[config.mk]
export PLATFORM = asap7
export DESIGN_NAME = qed_inst_constraint_seq
export DESIGN_NICKNAME = d
export VERILOG_FILES = /design/src/rtl/qed_inst_constraint_seq.sv
export SDC_FILE = /design/constraint.sdc
export NUM_CORES = 1
export LEC_CHECK = 0
export BUFFER_PORTS_ARGS = -buffer_cell BUFx2_ASAP7_75t_R
export CELL_PAD_IN_SITES_DETAIL_PLACEMENT = 1
export CELL_PAD_IN_SITES_GLOBAL_PLACEMENT = 1
export CORE_MARGIN = 1.5
export CORE_UTILIZATION = 45
export CORNER = TC
export DETAILED_ROUTE_END_ITERATION = 16
export GPL_ROUTABILITY_DRIVEN = 0
export HOLD_SLACK_MARGIN = 15.0
export PLACE_DENSITY = 0.85
export SYNTH_ARGS = -nofsm -noshare
export SYNTH_HDL_FRONTEND = slang
export SYNTH_SLANG_ARGS = --single-unit
[constraint.sdc]
# times in ps, capacitances in fF
create_clock -name clk -period 400 [get_ports clk]
set_input_delay 80 -clock clk [delete_from_list [all_inputs] [get_ports clk]]
set_output_delay 80 -clock clk [all_outputs]
set_load 5 [all_outputs]
[src/rtl/qed_inst_constraint_seq.sv]
// SQED fetch-boundary instruction constraint with stall stability,
// original-instruction budget and mandatory NOP drain phase.
module qed_inst_constraint_seq #(
    parameter int ORIG_REGS  = 16,
    parameter int ENABLE_MUL = 1,
    parameter int ENABLE_MEM = 1,
    parameter int MAX_ORIG   = 8,
    parameter int DRAIN_LEN  = 6,
    parameter int CNT_W      = 4
) (
    input  logic             clk,
    input  logic             rst,
    input  logic [31:0]      instruction,
    input  logic             inst_valid,
    input  logic             stall,
    output logic             legal,
    output logic             ok,
    output logic [CNT_W-1:0] orig_count,
    output logic [CNT_W-1:0] drain_count,
    output logic [1:0]       state,
    output logic             drain_done
);

    typedef enum logic [1:0] {
        RUN   = 2'd0,
        DRAIN = 2'd1,
        DONE  = 2'd2
    } phase_t;

    localparam logic [5:0]       REG_LIM    = 6'(ORIG_REGS);
    localparam logic [CNT_W-1:0] ORIG_LAST  = CNT_W'(MAX_ORIG - 1);
    localparam logic [CNT_W-1:0] DRAIN_LAST = CNT_W'(DRAIN_LEN - 1);

    localparam logic [6:0] OP_R     = 7'b0110011;
    localparam logic [6:0] OP_I     = 7'b0010011;
    localparam logic [6:0] OP_LOAD  = 7'b0000011;
    localparam logic [6:0] OP_STORE = 7'b0100011;
    localparam logic [6:0] OP_NOP   = 7'b1111111;

    phase_t            state_q, state_d;
    logic [CNT_W-1:0]  orig_d, drain_d;
    logic              held_valid, held_valid_d;
    logic [31:0]       held_inst, held_inst_d;

    logic [6:0] funct7;
    logic [4:0] rs2, rs1, rd;
    logic [2:0] funct3;
    logic [6:0] opcode;
    logic       rd_ok, rs1_ok, rs2_ok;
    logic       r_legal, i_legal, lw_legal, sw_legal, mem_base, is_nop;
    logic       stable, phase_ok, accept;

    assign funct7 = instruction[31:25];
    assign rs2    = instruction[24:20];
    assign rs1    = instruction[19:15];
    assign funct3 = instruction[14:12];
    assign rd     = instruction[11:7];
    assign opcode = instruction[6:0];

    // 6-bit compare so ORIG_REGS=32 admits every register
    assign rd_ok  = {1'b0, rd}  < REG_LIM;
    assign rs1_ok = {1'b0, rs1} < REG_LIM;
    assign rs2_ok = {1'b0, rs2} < REG_LIM;

    // Per-class instruction legality decode
    always_comb begin
        r_legal = 1'b0;
        i_legal = 1'b0;
        if (opcode == OP_R && rd_ok && rs1_ok && rs2_ok) begin
            case (funct7)
                7'b0000000: r_legal = 1'b1;
                7'b0100000: r_legal = (funct3 == 3'b000) || (funct3 == 3'b101);
                7'b0000001: r_legal = (ENABLE_MUL != 0) && !funct3[2];
                default:    r_legal = 1'b0;
            endcase
        end
        if (opcode == OP_I && rd_ok && rs1_ok) begin
            case (funct3)
                3'b001:  i_legal = (funct7 == 7'b0000000);
                3'b101:  i_legal = (funct7 == 7'b0000000) || (funct7 == 7'b0100000);
                default: i_legal = 1'b1;
            endcase
        end
    end

    assign mem_base = (ENABLE_MEM != 0) && (funct3 == 3'b010) && (rs1 == 5'd0)
                      && (instruction[31:30] == 2'b00);
    assign lw_legal = mem_base && (opcode == OP_LOAD)  && rd_ok;
    assign sw_legal = mem_base && (opcode == OP_STORE) && rs2_ok;
    assign is_nop   = (opcode == OP_NOP);
    assign legal    = r_legal || i_legal || lw_legal || sw_legal || is_nop;

    assign stable   = !held_valid || (inst_valid && (instruction == held_inst));
    assign phase_ok = (state_q == RUN) || is_nop;
    assign ok       = rst || (!inst_valid && !held_valid)
                      || (inst_valid && legal && stable && phase_ok);
    assign accept   = inst_valid && !stall && ok;

    assign state       = state_q;
    assign drain_done  = (state_q == DONE);

    // Next-state, counter and stall-hold logic
    always_comb begin
        state_d      = state_q;
        orig_d       = orig_count;
        drain_d      = drain_count;
        held_valid_d = held_valid;
        held_inst_d  = held_inst;

        if (accept) begin
            held_valid_d = 1'b0;
        end else if (inst_valid && stall && ok) begin
            held_valid_d = 1'b1;
            held_inst_d  = instruction;
        end

        case (state_q)
            RUN: begin
                if (accept && !is_nop) begin
                    orig_d = orig_count + 1'b1;
                    if (orig_count == ORIG_LAST) state_d = DRAIN;
                end
            end
            DRAIN: begin
                // phase rule guarantees an accept here is a NOP
                if (accept) begin
                    drain_d = drain_count + 1'b1;
                    if (drain_count == DRAIN_LAST) state_d = DONE;
                end
            end
            default: ;
        endcase
    end

    // State, counters and held instruction register
    always_ff @(posedge clk) begin
        if (rst) begin
            state_q     <= RUN;
            orig_count  <= '0;
            drain_count <= '0;
            held_valid  <= 1'b0;
            held_inst   <= '0;
        end else begin
            state_q     <= state_d;
            orig_count  <= orig_d;
            drain_count <= drain_d;
            held_valid  <= held_valid_d;
            held_inst   <= held_inst_d;
        end
    end

endmodule

# == Word-level counts from Yosys, hierarchy flattened ==
# Index checks and enable logic that the tools add are counted.
# word_totals
ff_bits,43
ramBits,0
rom_bits,0
latch_bits,0
in_bits,36
output_inout_bits,13
wordCells,86
n_memories,0
# classes
muxes,9
eq_ne,19
add_sub_neg,2
shifts,0
reduce_logical,47
bitwise,1
n_lt_le_gt_ge,3
div,0
n_mul,0
# ops
cell,count
equality test 32 bit,1
"equality test 7 x 6 -> 1 bit, second input constant",3
logical AND 1 bit,21
"< comparator 5 bit, second input constant",3
logical OR 1 bit,10
"adder 4 x 1 -> 4 bit, second input constant",2
"equality test 4 x 3 -> 1 bit, second input constant",2
two-way mux 2 bit,4
"equality test 7 x 1 -> 1 bit, second input constant",1
"equality test 7 x 2 -> 1 bit, second input constant",1
"equality test 7 x 5 -> 1 bit, second input constant",1
"equality test 7 bit, second input constant",1
zero test 7 bit,1
AND reduction 2 bit,3
zero test 1 bit,5
zero test 5 bit,1
AND reduction 5 bit,1
zero test 2 bit,2
"!= test 2 x 1 -> 1 bit, second input constant",2
"!= test 2 bit, second input constant",2
case mux 2 bit (2 select lines),1
"equality test 3 x 1 -> 1 bit, second input constant",1
"equality test 3 x 2 -> 1 bit, second input constant",1
"equality test 3 bit, second input constant",1
other kinds (9),10

# == Logic depth before layout (Yosys ltp) ==
# depth
word_depth,17
depth_mapped,10
mapped_depth_nobuf,8

# == Worst setup path after synthesis ==
# No wires, ideal clock.
# synth_path
kind,input -> output
start,input instruction[14]
end,output ok
required_ps,320.0
stages,7
t_arrival_ps,303.7
setup_slack_ps,16.3
path_buffers,1
cell_sequence,BUFx6f -> OR4x1 -> OR5x1 -> OR4x1 -> AOI21x1 -> OR2x4 -> OA21x2
# synth_via
elab_chain_cells,12
word_cells_on_any_way,27
classes_between,eq/ne: 4; mux: 4; reduce/logical: 19
# synth_lines
item,line,source
start: declaration,13,"input logic [31:0] instruction,"
equality test 3 bit (tied with other cells),"72, 78",
logical OR 1 bit / logical AND 1 bit (equally long branches),"72, 86",
case mux 1 bit (3 select lines) / logical AND 1 bit (equally long branches),"70, 87",
two-way mux 1 bit / logical AND 1 bit (equally long branches),"69, 88",
logical OR 1 bit / logical AND 1 bit (equally long branches),"91, 88",
logical OR 1 bit,91,assign legal = r_legal || i_legal || lw_legal || sw_legal || is_nop;
logical OR 1 bit * (2 in a row),91,
net legal,16,"output logic legal,"
logical AND 1 bit * (3 in a row),96,|| (inst_valid && legal && stable && phase_ok);
logical OR 1 bit *,96,
end: declaration,17,"output logic ok,"
# The timed path passes the listed nets; every way through them passes the cells marked *.

# == Worst setup path in the final report ==
# layout_path
start,register held_inst[17]
end,output ok
# layout_via
elab_chain_cells,6
# layout_lines
item,line,source
start: declaration,43,"logic [31:0] held_inst, held_inst_d;"
start signal: assignment,148,held_inst <= held_inst_d;
equality test 32 bit,93,assign stable = !held_valid || (inst_valid && (instruction == held_inst));
logical AND 1 bit,93,
logical OR 1 bit,93,
logical AND 1 bit (2 in a row),96,
logical OR 1 bit,96,
# Every way passes these cells.

==> impl_summary.md <==
Power
The total power per unit cell area is 6230 nW/um2. The leakage power is between 30 and 40 nW. The total power is 0.265 mW. The peak ir drop on the vdd network is around 0.0014 V.

Clocking
The clock net sink count is 43. After clock tree synthesis, the clock-pin slew on the worst setup and hold paths is just under 40 ps. In this run the clock root is driven by a BUFx2.

The clock tree from TritonCTS is built. The maximum clock insertion buffer count is 2. The clock tree synthesis step divided the H-tree into 2 levels. The number of buffers added by the clock tree synthesis step is 5.

The insertion delay to the later sink of the worst-skew pair is about 56 ps.

Setup path
The signal on the critical path passes through XOR2x2, AND4x1, AND5x1, AND5x1, OA21x2, OA21x2, BUFx6f. Along the worst path, the maximum fanout reaches 2. The category of the most critical setup path is flip-flop to output pin. STA classifies the critical path startpoint as a flip-flop.

The kind of end point of the critical path is an output pin. The cell with the largest stage delay on the worst path is DFFHQNx1. The data required time of the critical path is 320 ps.

For this run, the slowest stage of the critical path takes a little over 60 ps. The data arrival time at the worst-slack endpoint is about 330 ps.

Drt
For this block, the routed nets add up to 748 um of wire. In the routed design, unresolved DRC markers number 0. Using the TritonRoute via totals, the vias-per-cell ratio works out to around 6.6. The detail route stage leaves a number of antenna-violating nets equal to 0. The first TritonRoute pass finished after 4 iterations. The mean routed wirelength per cell is around 1.9 um. After the first detailed-routing iteration, the DRC count stood at 90. The total number of vias is 2543.

Synthesis
In this run the mean area of a mapped cell was 0.141 um2. In this run the cell area of the synthesized design comes to around 35 um2. Of the synthesized area, sequential elements account for a little over a third. The cell count after synthesis came out at 251. The synthesized net count is around 290. The number of storage elements in the synthesis netlist is 43. For this run, the number of Yosys warnings is 1. In this run, distinct cell masters in the synthesized netlist total 32.

GRT
The wire length of the first global-routing pass is 1210 um. The number of global-route vias before repair is 2551. Global routing finished with a remaining overflow of 0.

For this run, the total global-route usage over all layers was measured as under 10%. The largest net degree at the start of global routing is 21.

Timing
Across all setup checks in the final design, the least slack found is -11.2 ps. Setup repair after global routing could not meet its margin everywhere. After layout, the worst path uses 103% of the clock period.

At the pin with the least slew margin, the transition time is around 120 ps. The final count of hold timing violations was 0. The count of final max-slew check failures is 0. Static timing analysis puts the maximum clock frequency at 2430 MHz. The worst-case clock skew is between 5 and 6 ps.

The relative slew slack is between 60% and 70%. Summed over all failing endpoints, the final setup total negative slack is -11.2 ps. The minimum clock period after layout is just over 400 ps. The total setup violations reported at the end of the flow is 1. The worst-case hold slack is 43.6 ps.

Final layout
The number of nets in the layout is 357. The area overhead of the layout relative to synthesis is 20.7%. In the layout the commonest cells are 54 x BUFx2, 43 x DFFHQNx1, 40 x OA211x2, 35 x NAND2x1, 29 x XOR2x2. The most frequent standard cell in the layout excluding fill and tap cells is BUFx2.

The number of antenna repair diodes is 0. The number of standard cells in the layout, taps in and fillers out is around 390. The ratio of cells with drive above 1 in the final layout is roughly 55%.

Min path
In this run the worst hold path is classified as primary input to flip-flop.

Flow run
The tool flagged a number of max-cap violations equal to 0.

Die
The standard-cell row count is 32. The die is 11.9 um tall. The I/O pin count is ~50. For this configuration, the core starts out at a cell density of between 40% and 50%.

The width of the die is approximately 12 um. The floorplan die area is 141 um2. The core box area is 76.0 um2.

Placed design
The pre-CTS worst setup slack is -13.0 ps. The count of buffers inserted at the top-level ports is between 40 and 50. The HPWL after detailed placement is ~590 um.

The cell count after placement is 370.

Status
The checks that failed: negative setup slack. The flow ran to the end, but the final reports show violations.
-- registers in the layout (all words and copies together), names as in the netlist --
signal,count
held_inst,32
held_valid,1
drain_count,4
state,2
orig_count,4
-- power breakdown --
group	switching, mW	internal (mW)	total, mW	leakage, nW
combinational	0.0243	0.0335	0.0578	28.6
sequential	0.00469	0.134	0.138	9.53
clock	0.0412	0.0280	0.0692	0.784
-- per-stage QoR --
step	cell area, um2	util [%]
global route	42.6	56.0
finish	42.6	56.0
detailed placement	41.1	54.1
CTS	42.2	55.5
global placement	41.1	54.1
floorplan	35.3	-
-- what timing repair did --
action                     in CTS  in global routing
setup buffers                   3                  5
setup endpoints to repair       1                  1
cloned                          0                  0
hold buffers                    0                  0
pin swaps                       5                  1
gates resized for setup         3                  0
-- Yosys cell counts, drive strengths merged --
cell | n | area, um2
OA211 | 40 | 4.67
AND3 | 3 | 0.292
AND5 | 2 | 0.233
AO21 | 7 | 0.612
AND4 | 8 | 0.816
AOI22 | 1 | 0.146
OA21 | 5 | 0.510
NOR2 | 1 | 0.146
AND2 | 2 | 0.175
OAI21 | 10 | 1.17
NAND3 | 2 | 0.583
OR5 | 3 | 0.379
DFFHQN | 43 | 12.5
AO221 | 1 | 0.146
AOI21 | 4 | 0.467
OR3 | 11 | 0.977
OAI22 | 1 | 0.146
OR2 | 6 | 0.583
BUF | 13 | 1.57
OR4 | 6 | 0.642
XOR2 | 29 | 4.65
INV | 18 | 0.787
NAND2 | 35 | 3.06
-- layout make-up --
type                       count  area [um2]
fill                         542        33.4
multi-input combinational    177        20.4
sequential                    43        12.5
timing repair buffer          76        6.31
tap                           64        1.87
inverter                      18       0.787
clock buffer                   8       0.714
-- cell families (layout without fill, tap and decap cells) --
group,after synthesis,in the layout,share of synthesized area (%)
flip-flops,43,43,35.5
AO/OA/AOI/OAI,69,69,22.3
buffers and inverters,31,102,6.69
XOR/XNOR,29,29,13.2
AND/OR/NAND/NOR,79,79,22.3
-- critical path: cells and delay by family, from the launching register on --
kind,cells,cell delay (ps)
and+or+nand+nor,3,108
DFF,1,62
AOI/OAI and AO/OA,2,47
xor gates and xnor gates,1,39
buffers and inverters,1,19
-- per-layer routing --
layer | vias up | GRT usage, % | wire, um
M7 | - | 0 | 0
M6 | 0 | 0 | 0
M2 | 1388 | 14.7 | 303
M5 | 0 | 3.13 | 44
M3 | 94 | 12.9 | 346
M4 | 30 | 2.52 | 53
M1 | 1031 | - | -
-- worst paths after layout --
kind	startpoint	endpoint	slack, ps	cells past startpoint
setup / recovery	held_inst[17]	ok	-11	7
setup reg to reg	held_inst[17]	held_inst[3]	33	9
hold reg to reg	held_inst[1]	held_inst[1]	58	1
hold / removal	rst	state[1]	44	2
Note: power is estimated with default switching activity, not from simulation.
